File: config.mk
export PLATFORM = ihp-sg13g2
export DESIGN_NAME = restoring_div_seq_flat
export DESIGN_NICKNAME = d
export VERILOG_FILES = /design/src/rtl/restoring_div_seq_if.sv /design/src/rtl/restoring_div_seq.sv /design/src/flat_wrapper.sv
export SDC_FILE = /design/constraint.sdc
export NUM_CORES = 1
export LEC_CHECK = 0
export ABC_AREA = 1
export BUFFER_PORTS_ARGS = -buffer_cell sg13g2_buf_2
export CAP_MARGIN = 15
export CORE_ASPECT_RATIO = 2
export CORE_MARGIN = 30
export CORE_UTILIZATION = 40
export DETAILED_ROUTE_END_ITERATION = 10
export GPL_TIMING_DRIVEN = 0
export PLACE_DENSITY_LB_ADDON = 0.3
export SLEW_MARGIN = 10
export SYNTH_ARGS = -nofsm -noshare
export SYNTH_HDL_FRONTEND = slang
export SYNTH_SLANG_ARGS = --single-unit
File: constraint.sdc
create_clock -name clk -period 2.27 [get_ports clk]
set_clock_uncertainty 0.05 [all_clocks]
set_input_delay 0.227 -clock clk [delete_from_list [all_inputs] [get_ports clk]]
set_output_delay 0.227 -clock clk [all_outputs]
set_load 0.05 [all_outputs]
File: src/rtl/restoring_div_seq_if.sv
// Start/done handshake bundle for restoring_div_seq: operands in, results and status out.
interface restoring_div_seq_if #(
  parameter int WIDTH = 8
);
  logic             start;
  logic [WIDTH-1:0] dividend;
  logic [WIDTH-1:0] divisor;
  logic             busy;
  logic             done;
  logic [WIDTH-1:0] quotient;
  logic [WIDTH-1:0] remainder;
  logic             div_by_zero;

  modport master (
    output start, dividend, divisor,
    input  busy, done, quotient, remainder, div_by_zero
  );

  modport slave (
    input  start, dividend, divisor,
    output busy, done, quotient, remainder, div_by_zero
  );
endinterface

File: src/rtl/restoring_div_seq.sv
// Sequential unsigned restoring divider: one shared subtractor, WIDTH iterations per result.
// Optional feature macro DIV_ZERO_DETECT_EN: divisor 0 short-circuits straight to DONE.
module restoring_div_seq #(
  parameter int WIDTH = 8
) (
  input  logic               clk,
  input  logic               rst_n,
  restoring_div_seq_if.slave bus
);
  localparam int CW = $clog2(WIDTH) + 1;

  typedef enum logic [1:0] {IDLE, RUN, DONE} state_t;

  state_t           state;
  logic [WIDTH-1:0] a;
  logic [WIDTH-1:0] q;
  logic [WIDTH-1:0] m;
  logic [CW-1:0]    cnt;
  logic             busy_r;
  logic             done_r;
  logic [WIDTH-1:0] quotient_r;
  logic [WIDTH-1:0] remainder_r;

  logic [WIDTH:0]   a_sh;
  logic [WIDTH:0]   d;
  logic [WIDTH-1:0] a_next;
  logic [WIDTH-1:0] q_next;

  // A's top bit is always 0 after a restore, so only WIDTH bits are stored;
  // the shifted partial remainder and the difference keep the full WIDTH+1 bits.
  always_comb begin
    a_sh   = {a, q[WIDTH-1]};
    d      = a_sh + ~{1'b0, m} + {{WIDTH{1'b0}}, 1'b1};
    a_next = d[WIDTH] ? a_sh[WIDTH-1:0] : d[WIDTH-1:0];
    q_next = {q[WIDTH-2:0], ~d[WIDTH]};
  end

`ifdef DIV_ZERO_DETECT_EN
  logic dbz;
  assign bus.div_by_zero = dbz;
`else
  assign bus.div_by_zero = 1'b0;
`endif

  always_ff @(posedge clk) begin
    if (!rst_n) begin
      state       <= IDLE;
      a           <= '0;
      q           <= '0;
      m           <= '0;
      cnt         <= '0;
      busy_r      <= 1'b0;
      done_r      <= 1'b0;
      quotient_r  <= '0;
      remainder_r <= '0;
`ifdef DIV_ZERO_DETECT_EN
      dbz         <= 1'b0;
`endif
    end else begin
      case (state)
        IDLE, DONE: begin
          state  <= IDLE;
          busy_r <= 1'b0;
          done_r <= 1'b0;
          if (bus.start) begin
            a      <= '0;
            q      <= bus.dividend;
            m      <= bus.divisor;
            cnt    <= CW'(WIDTH);
            state  <= RUN;
            busy_r <= 1'b1;
`ifdef DIV_ZERO_DETECT_EN
            dbz    <= 1'b0;
            if (bus.divisor == '0) begin
              state       <= DONE;
              busy_r      <= 1'b0;
              done_r      <= 1'b1;
              cnt         <= '0;
              quotient_r  <= '1;
              remainder_r <= bus.dividend;
              dbz         <= 1'b1;
            end
`endif
          end
        end
        RUN: begin
          a   <= a_next;
          q   <= q_next;
          cnt <= cnt - CW'(1);
          if (cnt == CW'(1)) begin
            state       <= DONE;
            busy_r      <= 1'b0;
            done_r      <= 1'b1;
            quotient_r  <= q_next;
            remainder_r <= a_next;
          end
        end
        default: begin
          state  <= IDLE;
          busy_r <= 1'b0;
          done_r <= 1'b0;
        end
      endcase
    end
  end

  assign bus.busy      = busy_r;
  assign bus.done      = done_r;
  assign bus.quotient  = quotient_r;
  assign bus.remainder = remainder_r;
endmodule
File: src/flat_wrapper.sv
// flat-port wrapper written by rule: the top's interface ports become plain ports
module restoring_div_seq_flat 
#(
  parameter int WIDTH = 8
)
  (clk, rst_n, bus_start, bus_dividend, bus_divisor, bus_busy, bus_done, bus_quotient, bus_remainder, bus_div_by_zero);
  restoring_div_seq_if #(.WIDTH(WIDTH)) bus_i ();
  input  logic clk;
  input  logic rst_n;
  input wire logic [$bits(bus_i.start)-1:0] bus_start;
  input wire logic [$bits(bus_i.dividend)-1:0] bus_dividend;
  input wire logic [$bits(bus_i.divisor)-1:0] bus_divisor;
  output wire logic [$bits(bus_i.busy)-1:0] bus_busy;
  output wire logic [$bits(bus_i.done)-1:0] bus_done;
  output wire logic [$bits(bus_i.quotient)-1:0] bus_quotient;
  output wire logic [$bits(bus_i.remainder)-1:0] bus_remainder;
  output wire logic [$bits(bus_i.div_by_zero)-1:0] bus_div_by_zero;
  assign bus_i.start = bus_start;
  assign bus_i.dividend = bus_dividend;
  assign bus_i.divisor = bus_divisor;
  assign bus_busy = bus_i.busy;
  assign bus_done = bus_i.done;
  assign bus_quotient = bus_i.quotient;
  assign bus_remainder = bus_i.remainder;
  assign bus_div_by_zero = bus_i.div_by_zero;
  restoring_div_seq #(.WIDTH(WIDTH)) u_core (.clk(clk), .rst_n(rst_n), .bus(bus_i));
endmodule
File: ihp-sg13g2_excerpts/config.mk
# Excerpt of ihp-sg13g2/config.mk
# The design's config.mk overrides what is set with ?=.
export DONT_USE_CELLS += \
sg13g2_lgcp_1 \
sg13g2_sighold \
sg13g2_slgcp_1 \
sg13g2_dfrbp_2
export IO_PLACER_V ?= Metal2
export IO_PLACER_H ?= Metal3
export CORE_MARGIN ?= 17.5
export PLACE_DENSITY ?= 0.65
export MIN_ROUTING_LAYER    ?= Metal2
export MAX_ROUTING_LAYER    ?= Metal5
File: ihp-sg13g2_excerpts/tech.lef
# Excerpt of ihp-sg13g2/lef/sg13g2_tech.lef
LAYER Metal1
  TYPE ROUTING ;
  DIRECTION HORIZONTAL ;
  PITCH 0.42 ;
  WIDTH 0.16 ;
END Metal1
LAYER Metal2
  TYPE ROUTING ;
  DIRECTION VERTICAL ;
  PITCH 0.48 ;
  WIDTH 0.20 ;
END Metal2
LAYER Metal3
  TYPE ROUTING ;
  DIRECTION HORIZONTAL ;
  PITCH 0.42 ;
  WIDTH 0.20 ;
END Metal3
LAYER Metal4
  TYPE ROUTING ;
  DIRECTION VERTICAL ;
  PITCH 0.48 ;
  WIDTH 0.20 ;
END Metal4
LAYER Metal5
  TYPE ROUTING ;
  DIRECTION HORIZONTAL ;
  PITCH 0.42 ;
  WIDTH 0.20 ;
END Metal5
# Excerpt of ihp-sg13g2/lef/sg13g2_stdcell.lef
SITE CoreSite
  CLASS CORE ;
  SIZE 0.48 BY 3.78 ;
END CoreSite
File: ihp-sg13g2_excerpts/setRC.tcl
# Excerpt of ihp-sg13g2/setRC.tcl
# Resistance in kohm and capacitance in pF, per um of wire. Final timing uses extracted values instead.
set_layer_rc -layer Metal2 -resistance 2.53519E-03 -capacitance 1.69121E-04
set_layer_rc -layer Metal3 -resistance 1.54329E-03 -capacitance 1.82832E-04
set_layer_rc -layer Metal4 -resistance 6.31424E-04 -capacitance 1.66454E-04
set_layer_rc -layer Metal5 -resistance 6.84051E-04 -capacitance 8.57431E-05
set_wire_rc -signal -resistance 2.07259E-03 -capacitance 1.73072E-04
set_wire_rc -clock -resistance 2.48603E-03 -capacitance 1.44812E-04
File: ihp-sg13g2_excerpts/cells.lib
/* An excerpt, not the whole library; the values are those that the flow read. Cells: for some kinds
   of gate, the type with the most instances after synthesis of the first run. Some cells of the
   worst setup path after synthesis of the first run are included. Delay tables are given for some
   arcs of that path. Everything else is left out. */
/* ihp-sg13g2/lib/sg13g2_stdcell_typ_1p20V_25C.lib */
library (sg13g2_stdcell_typ_1p20V_25C) {
  delay_model : table_lookup;
  capacitive_load_unit (1,pf);
  leakage_power_unit : "1pW";
  time_unit : "1ns";
  voltage_unit : "1V";
  input_threshold_pct_fall : 50;
  input_threshold_pct_rise : 50;
  nom_temperature : 25;
  nom_voltage : 1.2;
  output_threshold_pct_fall : 50;
  output_threshold_pct_rise : 50;
  slew_lower_threshold_pct_fall : 20;
  slew_lower_threshold_pct_rise : 20;
  slew_upper_threshold_pct_fall : 80;
  slew_upper_threshold_pct_rise : 80;
  operating_conditions (sg13g2_stdcell_typ_1p20V_25C) {
    process : 1;
    temperature : 25;
    voltage : 1.2;
  }
  lu_table_template (TIMING_DELAY_7x7ds1) {
    variable_1 : input_net_transition;
    variable_2 : total_output_net_capacitance;
  }
  cell (sg13g2_a21oi_1) {
    area : 9.072;
    cell_leakage_power : 114.477;
    pin (Y) {
      direction : "output";
      function : "!((A1*A2)+B1)";
    }
    pin (A1) {
      direction : "input";
      capacitance : 0.00301392;
      rise_capacitance : 0.00298592;
      fall_capacitance : 0.00304192;
    }
    pin (A2) {
      direction : "input";
      capacitance : 0.00304949;
      rise_capacitance : 0.00309582;
      fall_capacitance : 0.00300316;
    }
    pin (B1) {
      direction : "input";
      capacitance : 0.00287829;
      rise_capacitance : 0.0029488;
      fall_capacitance : 0.00280779;
    }
  }
  cell (sg13g2_dfrbpq_1) {
    area : 48.9888;
    cell_leakage_power : 510.516;
    pin (Q) {
      direction : "output";
      function : "IQ";
      timing () {
        related_pin : "CLK";
        timing_sense : non_unate;
        timing_type : rising_edge;
        cell_fall (TIMING_DELAY_7x7ds1) {
          index_1 ("0.0186, 0.0966, 0.174, 0.3294, 0.6408, 1.263, 2.5074");
          index_2 ("0.001, 0.0234, 0.039, 0.0648, 0.108, 0.18, 0.3");
          values ( \
            "0.154285, 0.209118, 0.243731, 0.300859, 0.396453, 0.555453, 0.820278", \
            "0.191894, 0.246853, 0.281603, 0.338701, 0.434144, 0.593605, 0.857955", \
            "0.217177, 0.272107, 0.306819, 0.363899, 0.459339, 0.618299, 0.883161", \
            "0.253708, 0.308658, 0.343414, 0.400468, 0.495945, 0.654813, 0.919667", \
            "0.304544, 0.359502, 0.394272, 0.451322, 0.546755, 0.705678, 0.97054", \
            "0.373717, 0.428682, 0.463415, 0.520528, 0.615938, 0.774976, 1.03977", \
            "0.460282, 0.51517, 0.549932, 0.607023, 0.702482, 0.861511, 1.12629" \
          );
        }
      }
    }
    pin (CLK) {
      direction : "input";
      capacitance : 0.00276968;
      rise_capacitance : 0.00296935;
      fall_capacitance : 0.00253673;
    }
    pin (D) {
      direction : "input";
      capacitance : 0.00141962;
      rise_capacitance : 0.00140953;
      fall_capacitance : 0.00142972;
    }
    pin (RESET_B) {
      direction : "input";
      capacitance : 0.00508666;
      rise_capacitance : 0.00509659;
      fall_capacitance : 0.00507838;
    }
    ff (IQ,IQN) {
      clear : "RESET_B'";
      clocked_on : "CLK";
      next_state : "D";
    }
  }
  cell (sg13g2_inv_1) {
    area : 5.4432;
    cell_leakage_power : 63.0032;
    pin (Y) {
      direction : "output";
      function : "!(A)";
    }
    pin (A) {
      direction : "input";
      capacitance : 0.00286745;
      rise_capacitance : 0.0029192;
      fall_capacitance : 0.00281571;
    }
  }
  cell (sg13g2_nand2_1) {
    area : 7.2576;
    cell_leakage_power : 81.2456;
    pin (Y) {
      direction : "output";
      function : "!(A*B)";
    }
    pin (A) {
      direction : "input";
      capacitance : 0.00288593;
      rise_capacitance : 0.00292764;
      fall_capacitance : 0.00284422;
    }
    pin (B) {
      direction : "input";
      capacitance : 0.00297812;
      rise_capacitance : 0.00309603;
      fall_capacitance : 0.0028602;
    }
  }
  cell (sg13g2_o21ai_1) {
    area : 9.072;
    cell_leakage_power : 126.64;
    pin (Y) {
      direction : "output";
      function : "!((A1+A2)*B1)";
      timing () {
        related_pin : "A2";
        timing_sense : negative_unate;
        timing_type : combinational;
        cell_rise (TIMING_DELAY_7x7ds1) {
          index_1 ("0.0186, 0.0966, 0.174, 0.3294, 0.6408, 1.263, 2.5074");
          index_2 ("0.001, 0.0234, 0.039, 0.0648, 0.108, 0.18, 0.3");
          values ( \
            "0.0584838, 0.216364, 0.323736, 0.501108, 0.797254, 1.29094, 2.11355", \
            "0.0878974, 0.251992, 0.359716, 0.537206, 0.834034, 1.32767, 2.1505", \
            "0.108542, 0.286795, 0.394957, 0.572486, 0.869307, 1.3633, 2.186", \
            "0.138326, 0.351492, 0.466028, 0.646014, 0.942668, 1.43697, 2.25916", \
            "0.182284, 0.454787, 0.590403, 0.787454, 1.09313, 1.58775, 2.4096", \
            "0.246029, 0.602823, 0.773941, 1.01491, 1.36082, 1.8818, 2.7062", \
            "0.341258, 0.812032, 1.03885, 1.34698, 1.78162, 2.39048, 3.28783" \
          );
        }
      }
    }
    pin (A1) {
      direction : "input";
      capacitance : 0.00337155;
      rise_capacitance : 0.00346418;
      fall_capacitance : 0.00327892;
    }
    pin (A2) {
      direction : "input";
      capacitance : 0.0033406;
      rise_capacitance : 0.00352754;
      fall_capacitance : 0.00315366;
    }
    pin (B1) {
      direction : "input";
      capacitance : 0.00320963;
      rise_capacitance : 0.00329962;
      fall_capacitance : 0.00311964;
    }
  }
}
; Word-level counts from Yosys, hierarchy flattened
; Cells that the tools add are included.
[word_totals]
inputBits = 19
out_inout_bits = 19
reg_bits = 48
word_cells = 39
[classes]
n_eq_ne = 5
bitwise = 2
reduce_logical = 7
n_mux = 13
n_addsub = 3
[op_table]
columns = cell, n
row1 = 8-bit case mux with 2 select lines, 2
row2 = 8-bit 2-to-1 mux, 3
row3 = 9-bit by 1-bit adder with 9-bit output (second input constant), 1
row4 = 9-bit adder, 1
row5 = 8-bit NOT with 9-bit output, 1
row6 = 4-bit case mux with 2 select lines, 1
row7 = 2-bit AND reduction, 4
row8 = 4-bit by 1-bit equality test with 1-bit output (second input constant), 1
row9 = 4-bit 2-to-1 mux, 1
row10 = 2-bit case mux with 2 select lines, 1
row11 = 4-bit by 1-bit subtractor with 4-bit output (second input constant), 1
row12 = 1-bit 2-to-1 mux, 3
row13 = 2-bit by 1-bit equality test with 1-bit output (second input constant), 1
row14 = 2-bit equality test (second input constant), 1
row15 = 2-bit logical NOT, 1
row16 = 2-bit 2-to-1 mux, 1
row17 = 2-bit by 1-bit != test with 1-bit output (second input constant), 1
row18 = 2-bit != test (second input constant), 1
row19 = 1-bit case mux with 2 select lines, 1
row20 = 2-bit nonzero test, 1
row21 = 2-bit OR reduction, 1
row22 = 1-bit NOT, 1

; Depth between registers and ports, before layout
; Gate-level depths: netlist of the first run.
[depth]
word_depth = 5
ltp_mapped = 20

; Worst setup path after synthesis of the first run
; OpenSTA, ideal clock, no wires.
[synth_timing]
path_type = register to register
start = reg u_core.m[0]
end = reg u_core.remainder_r[6] (netlist: u_core.bus.remainder[6])
t_arrival_ps = 1270
stages_incl_launch_ff = 20
slack_ps = 823
required_ps = 2093
path_buffers = 1
period_less_slack_ps = 1447
cell_sequence = dfrbpq_1 inv_2 nor2_2 o21ai_1 nand2_1 nand2_2 nand2_2 nand2_2 nand2_2 nand2_2 nand2_2 nand2_2 nand2_2 nand2_2 nand2_2 nand2_2 nand2_2 buf_8 o21ai_1 a21oi_1
[synth_via]
elab_chain_len = 4
[synth_lines]
columns = item, line
row1 = start: declaration, restoring_div_seq.sv:17  ; logic [WIDTH-1:0] m;
row2 = start signal: assignment, restoring_div_seq.sv:68  ; m <= bus.divisor;
row3 = 8-bit NOT with 9-bit output, restoring_div_seq.sv:33  ; d = a_sh + ~{1'b0, m} + {{WIDTH{1'b0}}, 1'b1};
row4 = 9-bit adder, restoring_div_seq.sv:33
row5 = 9-bit by 1-bit adder with 9-bit output, restoring_div_seq.sv:33
row6 = 8-bit 2-to-1 mux, restoring_div_seq.sv:34  ; a_next = d[WIDTH] ? a_sh[WIDTH-1:0] : d[WIDTH-1:0];
row7 = end signal: assignment, restoring_div_seq.sv:95  ; remainder_r <= a_next;
row8 = end: declaration, restoring_div_seq.sv:22  ; logic [WIDTH-1:0] remainder_r;
; Every way passes these cells.
; A chain may end at the register's enable or synchronous reset.

; Final worst setup path of the first run
[layout_timing]
start = reg u_core.q[7]
end = reg u_core.remainder_r[0] (netlist: u_core.bus.remainder[0])
[layout_via]
elab_chain_len = 3
[layout_lines]
columns = item, line
row1 = start: declaration, restoring_div_seq.sv:16  ; logic [WIDTH-1:0] q;
row2 = start signal: assignment, restoring_div_seq.sv:67  ; q <= bus.dividend;
row3 = start signal: assignment, restoring_div_seq.sv:88  ; q <= q_next;
row4 = 9-bit adder, restoring_div_seq.sv:33
row5 = 9-bit by 1-bit adder with 9-bit output, restoring_div_seq.sv:33
row6 = 8-bit 2-to-1 mux *, restoring_div_seq.sv:34
; Every way passes the cells marked *; elsewhere a longest branch is shown, timed or not.

; Cells and area after synthesis of the first run, for the excerpt's cell types
[synth_cells_by_type]
columns = lib_cell, n, area_um2
row1 = dfrbpq_1, 47, 2302.5
row2 = o21ai_1, 37, 335.7
row3 = a21oi_1, 34, 308.4
row4 = nand2_1, 30, 217.7
row5 = inv_1, 25, 136.1
row6 = other types (18), 94, 983.1
row7 = total, 267, 4283.5

; Cell delays on the worst setup path before layout of the first run
; OpenSTA, ideal clock, no wires.
[synth_path_start]
path_type = register to register
launch_clk_at_ns = 0.0000
[synth_arcs]
columns = lib_cell, pins, edges, input_transition_ns, fanout, load_cap_pF, arc_delay_ns
row1 = dfrbpq_1, CLK -> Q, rise -> fall, 0.0000, 3, 0.0113, 0.1706
row2 = inv_2, A -> Y, fall -> rise, 0.0441, 2, 0.0087, 0.0357
row3 = nor2_2, B -> Y, rise -> fall, 0.0299, 2, 0.0089, 0.0333
row4 = o21ai_1, A1 -> Y, fall -> rise, 0.0343, 2, 0.0081, 0.1228
row5 = nand2_1, A -> Y, rise -> fall, 0.1169, 1, 0.0055, 0.0801
row6 = nand2_2, A -> Y, fall -> rise, 0.0603, 2, 0.0109, 0.0475
row7 = nand2_2, A -> Y, rise -> fall, 0.0407, 1, 0.0055, 0.0441
row8 = nand2_2, A -> Y, fall -> rise, 0.0413, 2, 0.0109, 0.0417
row9 = nand2_2, A -> Y, rise -> fall, 0.0407, 1, 0.0055, 0.0441
row10 = nand2_2, A -> Y, fall -> rise, 0.0413, 2, 0.0109, 0.0417
row11 = nand2_2, A -> Y, rise -> fall, 0.0407, 1, 0.0055, 0.0441
row12 = nand2_2, A -> Y, fall -> rise, 0.0413, 2, 0.0108, 0.0415
row13 = nand2_2, A -> Y, rise -> fall, 0.0404, 2, 0.0086, 0.0513
row14 = nand2_2, A -> Y, fall -> rise, 0.0417, 3, 0.0115, 0.0428
row15 = nand2_2, A -> Y, rise -> fall, 0.0455, 2, 0.0083, 0.0523
row16 = nand2_2, A -> Y, fall -> rise, 0.0418, 1, 0.0057, 0.0335
row17 = nand2_2, A -> Y, rise -> fall, 0.0313, 3, 0.0168, 0.0672
row18 = buf_8, A -> X, fall -> fall, 0.0640, 10, 0.0450, 0.1003
row19 = o21ai_1, A2 -> Y, fall -> rise, 0.0336, 2, 0.0065, 0.1033
row20 = a21oi_1, A1 -> Y, rise -> fall, 0.1028, 1, 0.0014, 0.0722
[synth_path_end]
t_arrival_ns = 1.2702
required_ns = 2.0933
slack_ns = 0.8232

==> results of run 1 <==
-- power groups by stage --
stage	registers, uW	logic (uW)	clock network [uW]
final	1210	338	498
after global routing	1220	378	541
after CTS	1210	341	509
after detailed placement	1220	340	0
after global placement	1220	320	0
after floorplan	1230	229	0
-- path summary, 6_finish.rpt --
path	start	to	depth (start not counted)
max	u_core.q[7]	u_core.bus.remainder[0]	19
min	rst_n	u_core.bus.quotient[0]	3
max reg2reg	u_core.q[7]	u_core.bus.remainder[0]	19
min reg2reg	u_core.m[1]	u_core.m[1]	2
-- flip-flops by register name, indices dropped and copies added, names as in the netlist --
signal / flops
u_core.state: 2
u_core.bus.quotient: 8
u_core.m: 8
u_core.q: 8
u_core.cnt: 4
u_core.a: 8
u_core.bus.done: 1
u_core.bus.remainder: 8
-- cell usage in the layout (no fill, tap or decap), drive strengths merged --
cell type	synthesis	routed
nand2b	3	3
nand3	7	7
xnor2	9	9
dfrbpq	47	47
a22oi	9	9
nor2	16	16
a21o	1	1
o21ai	37	37
nor2b	11	11
xor2	4	4
a21oi	34	34
nand2	44	44
tiehi	1	47
nor3	3	3
tielo	1	1
buf	12	69
inv	28	29
-- metrics by stage --
| stage | total power [uW] | utilization, % | instances | setup slack, ps | hold slack [ps] |
|---|---|---|---|---|---|
| floorplan | 1460 | - | 313 | 823 | 226 |
| global placement | 1540 | 47.4 | 348 | 524 | 238 |
| detailed placement | 1560 | 48.3 | 361 | 297 | 247 |
| CTS | 2060 | 50.4 | 371 | 290 | 194 |
| global route | 2140 | 50.4 | 371 | 112 | 202 |
| finish | 2050 | 50.4 | 371 | 297 | 199 |
-- cell families after synthesis --
group,after synthesis,share of synthesized area [%]
and+or+nand+nor,84,17.3
other,2,0.339
xor gates and xnor gates,13,4.41
buffers and inverters,40,6.61
AOI/OAI and AO/OA,81,17.6
DFF,47,53.8
-- per-layer routing --
metal | wire length [um] | up-vias
Metal5 | 27 | -
Metal4 | 511 | 2
Metal3 | 3360 | 55
Metal2 | 5600 | 845
Metal1 | - | 1086
-- worst max-delay path, stage by stage, from the launching register on --
cell and delay [ps]:
sg13g2_dfrbpq_1 230, sg13g2_nor2_2 70, sg13g2_o21ai_1 150, sg13g2_nand2_1 90, sg13g2_nand2_2 60, sg13g2_nand2_2 50, sg13g2_nand2_2 60, sg13g2_nand2_2 50
sg13g2_nand2_2 50, sg13g2_nand2_2 50, sg13g2_nand2_2 50, sg13g2_nand2_2 60, sg13g2_nand2_2 60, sg13g2_nand3_1 90, sg13g2_nand2_2 80, sg13g2_buf_8 80
sg13g2_buf_1 230, sg13g2_nand3_1 160, sg13g2_nand2_1 70, sg13g2_a21oi_1 50
-- final cells by class --
cell class	instances	area (um^2)
fillers	649	5160
flip-flops and latches	47	2300
multi-input cells	178	1680
repair buffers	48	412
tie cells	48	348
clock buffers	9	212
inverters	28	158
plain buffers	12	125
clock inverters	1	5.44
==> summary.md, run 1 <==
| Metric | Value |
|---|---|
| TritonCTS clock tree | `done` |
| Number of DRC violations after detailed-routing iteration 0 | `80` |
| Final hold violations | `0` |
| Routed vias | `1988` |
| Fraction of layout cells with a size suffix above 1 | `20.2%` |
| Area fraction of the dominant cell type after synthesis | `53.8%` |
| Overall die width | `133 um` |
| Overall routed net length | `9490 um` |
| Cell with the most instances after synthesis | `sg13g2_dfrbpq_1` |
| Slew at the pin with the worst max-slew slack | `268 ps` |
| Max Buffers Root-to-Sink | `2` |
| Layout-stage area growth over the synthesis result | `22.5%` |
| Crit path max fanout | `8` |
| Leakage | `0.340 uW` |
| Count of max-cap constraint violations | `0` |
| Area after DPL | `5030 um^2` |
| Pin count of the biggest net entering global routing | `9` |
| Initial antenna violation count | `0` |
| Count of warnings emitted by yosys | `1` |
| Number of buffers inserted by hold repair at cts | `0` |
| Placeable Area | `10400 um^2` |
| Global-route congestion overflow total | `0` |
| Number of max-fanout violations in the final report | `0` |
| Worst EP required | `2270 ps` |
| Reg2Reg Setup Slack | `300 ps` |
| N_diodes | `0` |
| Final clock period utilization by the worst path | `86.9%` |
| Num Clock Sinks | `47` |
| Data arrival, critical path | `1980 ps` |
| Tightest slew margin relative to the limit | `89.3%` |
| Tmin final | `1970 ps` |
| Number of instances resized during post-cts repair | `0` |
| Sequential-to-total area share from yosys stat | `53.8%` |
| Result of the run | `finished, final reports clean` |
| Syn Area/Cell | `16.0 um^2` |
| Root buf cell | `sg13g2_buf_8` |
| Clock insertion delay at the later pin of the skew report | `180 ps` |
| Count of input and output buffers | `35` |
| DRC Markers | `0` |
| Maximum frequency from static timing analysis | `507 MHz` |
| Leading post-synthesis cells by instance count | `sg13g2_dfrbpq_1, sg13g2_o21ai_1, sg13g2_a21oi_1` |
| N_taps | `0` |
| Combinational share of power | `16.5%` |
| Peak-usage layer in the global routing report | `Metal2` |
| Number of distinct library cells after synthesis | `23` |
| Gate count after technology mapping | `267` |
| Boundary Pins | `38` |
| Summed instance area of the synthesized netlist | `4280 um^2` |
| Weighted congestion reported at the end of routability-driven placement | `0.502` |
| HPWL after DPL | `7900 um` |
| Fin. max-slew vios | `0` |
| Final design instance area without fill | `5250 um^2` |
| Placement Rows | `38` |
| Power density over the cells | `391 nW/um^2` |
| Register bit count reported by yosys | `47` |
| Worst setup EP type | `register` |
| Die H | `206 um` |
| Top FF cell, synth | `sg13g2_dfrbpq_1` |
| Proportion of total power due to net switching | `21.6%` |
| Final setup fails | `0` |
| Cell types occupying the most area after synthesis | `sg13g2_dfrbpq_1, sg13g2_o21ai_1, sg13g2_a21oi_1` |
| Routed length per placed instance | `25.6 um` |
| Post-layout nets | `391` |
| Residual antenna-violating net count after detailed routing | `0` |
| Global Route Metal3 Usage | `5.93%` |
| Max IR drop VDD | `3.20 mV` |
| Sequential share of power | `59.2%` |
| Vias in the first global route | `1968` |
| Wire length of the first global-routing pass | `14200 um` |
| Final TNS setup | `0 ps` |
| Library cell occupying the most area in the post-synthesis netlist | `sg13g2_dfrbpq_1` |
| Buffers inserted during post-CTS setup optimization | `0` |
| Die Footprint | `27500 um^2` |
| Power spent charging and discharging nets | `443 uW` |
| Clock share of power | `24.3%` |
| Vias per Instance | `5.36` |
| Unrepaired setup endpoints after global routing | `false` |
| Clock edge transition at the registers on the reported setup and hold paths | `30 ps` |
| Worst hold path class | `in -> reg` |
| Startpoint type of the worst setup path | `register` |
| Start-to-end type of the worst setup path | `reg -> reg` |
| Int Power | `1610 uW` |
| Fraction of Metal2 tracks used by global routing | `15.1%` |
| Router iterations before antenna repair | `4` |
| GRT Util Overall | `5.01%` |
| Maximum level of the CTS H-tree | `3` |
| Metal4 track utilization from global routing | `0.152%` |
| Starting density of the core | `41.1%` |
| Number of CTS-inserted buffers | `9` |
Power figures use the tool's default switching activity.
==> inputs of run 2 (changes only) <==
--- a/config.mk
+++ b/config.mk
@@ -5,10 +5,8 @@
 export SDC_FILE = /design/constraint.sdc
 export NUM_CORES = 1
 export LEC_CHECK = 0
-export ABC_AREA = 1
 export BUFFER_PORTS_ARGS = -buffer_cell sg13g2_buf_2
 export CAP_MARGIN = 15
-export CORE_ASPECT_RATIO = 2
 export CORE_MARGIN = 30
 export CORE_UTILIZATION = 40
 export DETAILED_ROUTE_END_ITERATION = 10
==> run 2 against run 1 <==
Utilization fell by 1.4 points. Highest routed layer is now Metal4. Worst hold slack got worse by 93 ps. Sequential cell count stayed put. Critical endpoint is now u_core.a[5]. Maximum frequency fell by 8.1%. Combinational power decreased by 6%. Via count grew 34%. Register-to-register slack got worse by 170 ps.
==> summary.md, run 2 <==
| Metric | Value |
|---|---|
| Result of the run | `finished, final reports clean (unchanged)` |
| Post-layout nets | `479 (was 391)` |
| Crit path max fanout | `8 (unchanged)` |
| Vias per Instance | `5.81 (was 5.36)` |
| Simple logic cell fraction of the synthesized area | `30.5% (was 17.3%)` |
| Final clock period utilization by the worst path | `94.6% (was 86.9%)` |
| Combinational share of power | `17.3% (was 16.5%)` |
| Most frequent standard cell in the layout excluding fill and tap cells | `sg13g2_nand2_1` |
| Worst hold path class | `in -> reg (unchanged)` |
| Worst setup timing slack at the placement stage | `-207 ps (was 297 ps)` |
| N_taps | `0 (unchanged)` |
| Count of warnings emitted by yosys | `1 (unchanged)` |
| Router iterations before antenna repair | `4 (unchanged)` |
| Library cell occupying the most area in the post-synthesis netlist | `sg13g2_dfrbpq_1 (unchanged)` |
| Weighted congestion reported at the end of routability-driven placement | `0.506 (was 0.502)` |
| Residual antenna-violating net count after detailed routing | `0 (unchanged)` |
| Min-Delay Endpoint | `u_core.m[5] (was u_core.bus.quotient[0])` |
| Startpoint of the worst-slack reg-to-reg timing path | `u_core.a[1] (was u_core.q[7])` |
| Area after DPL | `5860 um^2 (was 5030 um^2)` |
| Slack of the critical path | `122 ps (was 297 ps)` |
| Count of max-cap constraint violations | `0 (unchanged)` |
| Uppermost layer routed | `Metal4 (was Metal5)` |
| Gate count after technology mapping | `346 (was 267)` |
| Global-route congestion overflow total | `0 (unchanged)` |
| Leakage | `0.407 uW (was 0.340 uW)` |
| Fraction of layout cells with a size suffix above 1 | `12.6% (was 20.2%)` |
| Starting density of the core | `41.3% (was 41.1%)` |
| Boundary Pins | `38 (unchanged)` |
| Register bit count reported by yosys | `47 (unchanged)` |
| Slew at the pin with the worst max-slew slack | `551 ps (was 268 ps)` |
| Total routed wire length on the Metal2 layer | `5840 um (was 5600 um)` |
| Endpoint of the most critical register-to-register path | `u_core.a[5] (was u_core.bus.remainder[0])` |
| Min Hold Slack | `106 ps (was 199 ps)` |
| Number of instances resized during post-cts repair | `0 (unchanged)` |
| Clock insertion delay at the later pin of the skew report | `240 ps (was 180 ps)` |
| Number of distinct library cells after synthesis | `34 (was 23)` |
| Initial antenna violation count | `0 (unchanged)` |
| Cell with the most instances after synthesis | `sg13g2_nand2_1 (was sg13g2_dfrbpq_1)` |
| Final setup fails | `0 (unchanged)` |
| N_diodes | `0 (unchanged)` |
| Overall routed net length | `11200 um (was 9490 um)` |
| Most common cell on crit path | `sg13g2_a221oi_1 (was sg13g2_nand2_2)` |
| Fin. max-slew vios | `0 (unchanged)` |
| Clock edge transition at the registers on the reported setup and hold paths | `50 ps (was 30 ps)` |
| Placement Rows | `29 (was 38)` |
| Die H | `172 um (was 206 um)` |
| Max stage delay cell, worst path | `sg13g2_or4_2 (was sg13g2_dfrbpq_1)` |
| Startpoint of the lowest-slack hold path | `bus_divisor[5] (was rst_n)` |
| Die Footprint | `29700 um^2 (was 27500 um^2)` |
| Max IR drop VDD | `2.17 mV (was 3.20 mV)` |
| Area fraction of the dominant cell type after synthesis | `45.5% (was 53.8%)` |
| Max Buffers Root-to-Sink | `2 (unchanged)` |
| Tightest slew margin relative to the limit | `78.0% (was 89.3%)` |
| Root buf cell | `sg13g2_buf_4 (was sg13g2_buf_8)` |
| Sequential-to-total area share from yosys stat | `45.5% (was 53.8%)` |
| Worst EP required | `2340 ps (was 2270 ps)` |
| GRT Util Overall | `5.32% (was 5.01%)` |
| Routed length per placed instance | `24.4 um (was 25.6 um)` |
| Number of CTS-inserted buffers | `9 (unchanged)` |
| Cell breakdown of the critical path | `inv_1 > a221oi_1 > buf_2 > a21oi_1 > nor2_2 > a221oi_1 > nor4_2 > xnor2_1 > buf_8 > buf_1 > or4_2 > nand3_1 (was nor2_2 > o21ai_1 > nand2_1 > nand2_2 > nand2_2 > nand2_2 > nand2_2 > nand2_2 > nand2_2 > nand2_2 > nand2_2 > nand2_2 > nand3_1 > nand2_2 > buf_8 > buf_1 > nand3_1 > nand2_1 > a21oi_1)` |
| Overall die width | `172 um (was 133 um)` |
| Maximum frequency from static timing analysis | `466 MHz (was 507 MHz)` |
| Routed vias | `2668 (was 1988)` |
| Top FF cell, synth | `sg13g2_dfrbpq_1 (unchanged)` |
| Vias in the first global route | `2699 (was 1968)` |
| HPWL after DPL | `8910 um (was 7900 um)` |
| Syn Area/Cell | `14.6 um^2 (was 16.0 um^2)` |
| Data arrival, critical path | `2220 ps (was 1980 ps)` |
| Final design instance area without fill | `6010 um^2 (was 5250 um^2)` |
| Num Clock Sinks | `47 (unchanged)` |
| Most frequent cells in the layout | `sg13g2_nand2_1, sg13g2_dfrbpq_1, sg13g2_tiehi, sg13g2_buf_2, sg13g2_buf_1 (was sg13g2_dfrbpq_1, sg13g2_tiehi, sg13g2_o21ai_1, sg13g2_buf_2, sg13g2_a21oi_1)` |
| Final hold violations | `0 (unchanged)` |
| Post-synthesis mux area share | `1.11% (was 0%)` |
| Tmin final | `2150 ps (was 1970 ps)` |
| Number of DRC violations after detailed-routing iteration 0 | `151 (was 80)` |
| Detailed-routed wire length on Metal3 | `4880 um (was 3360 um)` |
| Worst Reg-to-Reg Cells | `12 (was 19)` |
| Wire length of the first global-routing pass | `17700 um (was 14200 um)` |
| Fin util | `49.0% (was 50.4%)` |
| Worst setup EP type | `register (unchanged)` |
| Stage delay of the slowest cell on the critical path | `270 ps (was 230 ps)` |
| Placeable Area | `12300 um^2 (was 10400 um^2)` |
| Number of max-fanout violations in the final report | `0 (unchanged)` |
| Start-to-end type of the worst setup path | `reg -> reg (unchanged)` |
| Fraction of synthesized cell area in xor and xnor cells | `2.30% (was 4.41%)` |
| Maximum level of the CTS H-tree | `3 (unchanged)` |
| Hold Path Cell Cnt | `3 (unchanged)` |
| Count of input and output buffers | `36 (was 35)` |
| Clock share of power | `18.3% (was 24.3%)` |
| DRC Markers | `0 (unchanged)` |
| Sequential share of power | `64.4% (was 59.2%)` |
| Startpoint type of the worst setup path | `register (unchanged)` |
| Reg2Reg Setup Slack | `120 ps (was 300 ps)` |
| Pin count of the biggest net entering global routing | `9 (unchanged)` |
| Metal4 routed WL | `492 um (was 511 um)` |
| Cell types occupying the most area after synthesis | `sg13g2_dfrbpq_1, sg13g2_nand2_1, sg13g2_a21oi_1 (was sg13g2_dfrbpq_1, sg13g2_o21ai_1, sg13g2_a21oi_1)` |
| Summed instance area of the synthesized netlist | `5060 um^2 (was 4280 um^2)` |
| Cell type group with the largest total delay on the critical path | `simple AND/OR/NAND/NOR gates (unchanged)` |
| Layout-stage area growth over the synthesis result | `18.8% (was 22.5%)` |
| Power density over the cells | `307 nW/um^2 (was 391 nW/um^2)` |
| Count of buffer and inverter cells on the critical path | `4 (was 2)` |
| Int Power | `1440 uW (was 1610 uW)` |
| Power spent charging and discharging nets | `410 uW (was 443 uW)` |
| Proportion of total power due to net switching | `22.2% (was 21.6%)` |
| Compound-gate portion of the synthesized area | `16.4% (was 17.6%)` |
| Count of filler cells inserted in the layout | `764 (was 649)` |
| TritonCTS clock tree | `done (unchanged)` |
| Leading post-synthesis cells by instance count | `sg13g2_nand2_1, sg13g2_dfrbpq_1, sg13g2_a21oi_1 (was sg13g2_dfrbpq_1, sg13g2_o21ai_1, sg13g2_a21oi_1)` |
| Largest family of logic cells by synthesized area | `simple AND/OR/NAND/NOR gates (was compound AO/OA/AOI/OAI gates)` |
-- run 2: final cells by class --
cell class / instances / area [um^2] / area share, %
repair buffers: 57 / 481 / 8.00
plain buffers: 17 / 140 / 2.32
inverters: 10 / 54.4 / 0.906
clock buffers: 9 / 131 / 2.17
multi-input cells: 270 / 2550 / 42.4
clock inverters: 1 / 5.44 / 0.0906
tie cells: 48 / 348 / 5.80
flip-flops and latches: 47 / 2300 / 38.3
-- run 2: worst max path at each step --
| stage | slack (ps) | to | startpoint | depth (start not counted) |
|---|---|---|---|---|
| 6_report | 120 | u_core.a[5] | u_core.a[1] | 12 |
| 3_3_place_gp | 50 | u_core.a[5] | u_core.a[1] | 10 |
| 4_1_cts | 20 | u_core.a[5] | u_core.a[1] | 11 |
| 2_1_floorplan | 380 | u_core.a[3] | u_core.a[0] | 10 |
| 3_5_place_dp | -210 | u_core.a[5] | u_core.a[1] | 11 |
| 5_1_grt | -30 | u_core.a[5] | u_core.a[0] | 12 |
-- run 2: kinds of logic after synthesis --
logic type	Yosys count
multiplexers	3
other	2
AO/OA/AOI/OAI	82
AND/OR/NAND/NOR	177
flip-flops	47
XOR/XNOR	8
buffers and inverters	27
-- run 2: metal layers --
| layer | global-route usage (%) | vias up |
|---|---|---|
| Metal3 | 8.31 | 69 |
| Metal1 | - | 1417 |
| Metal4 | 0.292 | 0 |
| Metal2 | 13.3 | 1182 |
| Metal5 | 0 | - |
-- run 2: worst reg2reg max path, stage delays in order (launching register included) --
cell and delay (ps):
sg13g2_dfrbpq_1 260, sg13g2_inv_1 100, sg13g2_a221oi_1 170, sg13g2_buf_2 140, sg13g2_a21oi_1 110, sg13g2_nor2_2 110, sg13g2_a221oi_1 110, sg13g2_nor4_2 210
sg13g2_xnor2_1 180, sg13g2_buf_8 120, sg13g2_buf_1 150, sg13g2_or4_2 270, sg13g2_nand3_1 40
-- run 2: power groups by stage --
stage	Clock (uW)	Combinational, uW	Sequential, uW
after global placement	0	290	1200
final	337	319	1190
after global routing	383	352	1190
after detailed placement	0	310	1210
after CTS	350	314	1190
after floorplan	0	217	1210
-- run 2: stage by stage --
| stage | TNS [ps] | power [uW] | std cells |
|---|---|---|---|
| after floorplan | 0 | 1420 | 392 |
| after global placement | 0 | 1500 | 428 |
| after detailed placement | -906 | 1520 | 447 |
| after CTS | 0 | 1850 | 458 |
| after global routing | -46.6 | 1930 | 459 |
| final | 0 | 1850 | 459 |
-- run 2: timing repair --
item / in CTS / in global routing
setup endpoints to repair: 5 / 5
hold endpoints to repair: 0 / 0
hold buffers: 0 / 0
pin swaps: 1 / 1
setup buffers: 1 / 1
==> inputs of run 3 (changes only) <==
--- a/config.mk
+++ b/config.mk
@@ -12,6 +12,7 @@
 export DETAILED_ROUTE_END_ITERATION = 10
 export GPL_TIMING_DRIVEN = 0
 export PLACE_DENSITY_LB_ADDON = 0.3
+export RECOVER_POWER = 25
 export SLEW_MARGIN = 10
 export SYNTH_ARGS = -nofsm -noshare
 export SYNTH_HDL_FRONTEND = slang
==> run 3 against run 2 <==
Total power about the same. Non-clock buffer count unchanged. Utilization decreased by 0.24 points. Routed wire length decreased by 0.14%. Cell count unchanged.
==> summary.md, run 3 (same netlist as run 2, synthesis figures left out) <==
| Metric | Value |
|---|---|
| Result of the run | `finished, final reports clean (unchanged)` |
| Pin count of the biggest net entering global routing | `9 (unchanged)` |
| Routed length per placed instance | `24.4 um (about the same)` |
| N_diodes | `0 (unchanged)` |
| Router iterations before antenna repair | `4 (unchanged)` |
| Boundary Pins | `38 (unchanged)` |
| Die Footprint | `29700 um^2 (unchanged)` |
| Worst setup EP type | `register (unchanged)` |
| Most frequent standard cell in the layout excluding fill and tap cells | `sg13g2_nand2_1 (unchanged)` |
| Number of buffers inserted by hold repair at cts | `0 (unchanged)` |
| Num Clock Sinks | `47 (unchanged)` |
| TritonCTS clock tree | `done (unchanged)` |
| Wire length of the first global-routing pass | `17700 um (unchanged)` |
| Overall die width | `172 um (unchanged)` |
| Final hold violations | `0 (unchanged)` |
| Final setup fails | `0 (unchanged)` |
| Crit path max fanout | `8 (unchanged)` |
| Final clock period utilization by the worst path | `94.8% (was 94.6%)` |
| Overall routed net length | `11200 um (about the same)` |
| Max Buffers Root-to-Sink | `2 (unchanged)` |
| Post-layout nets | `479 (unchanged)` |
| Count of max-cap constraint violations | `0 (unchanged)` |
| Weighted congestion reported at the end of routability-driven placement | `0.506 (unchanged)` |
| Startpoint type of the worst setup path | `register (unchanged)` |
| Start-to-end type of the worst setup path | `reg -> reg (unchanged)` |
| N_taps | `0 (unchanged)` |
| Total Power | `1850 uW (about the same)` |
| HPWL after DPL | `8910 um (unchanged)` |
| Power density over the cells | `309 nW/um^2 (was 307 nW/um^2)` |
| GRT Util Overall | `5.32% (unchanged)` |
| Fin. max-slew vios | `0 (unchanged)` |
| Most frequent cells in the layout | `sg13g2_nand2_1, sg13g2_buf_1, sg13g2_dfrbpq_1, sg13g2_tiehi, sg13g2_a21oi_1 (was sg13g2_nand2_1, sg13g2_dfrbpq_1, sg13g2_tiehi, sg13g2_buf_2, sg13g2_buf_1)` |
| Number of instances resized during post-cts repair | `0 (unchanged)` |
| Number of DRC violations after detailed-routing iteration 0 | `151 (unchanged)` |
| Maximum frequency from static timing analysis | `465 MHz (was 466 MHz)` |
| Die H | `172 um (unchanged)` |
| Tightest slew margin relative to the limit | `77.8% (was 78.0%)` |
| Fraction of layout cells with a size suffix above 1 | `9.15% (was 12.6%)` |
| Vias in the first global route | `2699 (unchanged)` |
| Global-route congestion overflow total | `0 (unchanged)` |
| Routed vias | `2651 (was 2668)` |
| Count of input and output buffers | `36 (unchanged)` |
| Fin util | `48.8% (was 49.0%)` |
| Max IR drop VDD | `2.63 mV (was 2.17 mV)` |
| Root buf cell | `sg13g2_buf_4 (unchanged)` |
| Initial antenna violation count | `0 (unchanged)` |
| Tmin final | `2150 ps (about the same)` |
| Slew at the pin with the worst max-slew slack | `556 ps (was 551 ps)` |
| Data arrival, critical path | `2220 ps (about the same)` |
| Worst EP required | `2340 ps (about the same)` |
| Residual antenna-violating net count after detailed routing | `0 (unchanged)` |
| Vias per Instance | `5.78 (was 5.81)` |
| Number of max-fanout violations in the final report | `0 (unchanged)` |
| DRC Markers | `0 (unchanged)` |
| Maximum level of the CTS H-tree | `3 (unchanged)` |
| Starting density of the core | `41.3% (unchanged)` |
| Clock edge transition at the registers on the reported setup and hold paths | `50 ps (about the same)` |
| Leakage | `0.407 uW (about the same)` |
| Layout-stage area growth over the synthesis result | `18.2% (was 18.8%)` |
| Number of CTS-inserted buffers | `9 (unchanged)` |
| Worst hold path class | `in -> reg (unchanged)` |
| Clock insertion delay at the later pin of the skew report | `240 ps (about the same)` |
| Placement Rows | `29 (unchanged)` |
| Placeable Area | `12300 um^2 (unchanged)` |
run 3: timing repair:
action,CTS,global route
setup buffers,1,1
pin swaps,1,1
setup endpoints to repair,5,5
cloned,0,0
run 3: through the flow:
step                      setup WS [ps]  hold WS, ps  area (um^2)  TNS, ps  std cells
after floorplan                     380          234         5390        0        392
after global placement             53.7          230         5720        0        428
after detailed placement           -207          237         5860     -906        447
after CTS                          15.3         96.8         6000        0        458
after global routing              -27.7         81.5         5980    -46.6        459
final                               118          106         5980        0        459
run 3: critical path, cell delays in order (launching register included):
cell             delay [ps]
sg13g2_dfrbpq_1         270
sg13g2_nand2b_1         100
sg13g2_a221oi_1         150
sg13g2_buf_2            140
sg13g2_a21oi_1          110
sg13g2_nor2_2           110
sg13g2_a221oi_1         110
sg13g2_nor4_2           210
sg13g2_xnor2_1          180
sg13g2_buf_8            120
sg13g2_buf_1            150
sg13g2_or4_2            270
sg13g2_nand3_1           40
run 3: metal layers:
layer | global-route usage, % | wire (um)
Metal3 | 8.31 | 4830
Metal5 | 0 | 0
Metal2 | 13.3 | 5880
Metal4 | 0.292 | 479
run 3: report_power, final:
part | internal, uW | switching (uW) | total, uW
combinational | 123 | 195 | 318
sequential | 1160 | 24.8 | 1190
clock | 147 | 190 | 338
run 3: area by class of cell:
type	count	area, um^2
Clock inverter	1	5.44
Clock buffer	9	131
Fill cell	769	6280
Multi-Input combinational cell	270	2550
Inverter	10	54.4
Tie cell	48	348
Buffer	17	140
Timing Repair Buffer	57	452
Sequential cell	47	2300
run 3: path summary, 6_finish.rpt:
kind,start,endpoint,slack (ps),cells after the start
max reg2reg,u_core.a[0],u_core.a[5],120,12
min reg2reg,u_core.bus.remainder[4],u_core.bus.remainder[4],250,2
min,bus_divisor[5],u_core.m[5],110,3
max,u_core.a[0],u_core.a[5],120,12
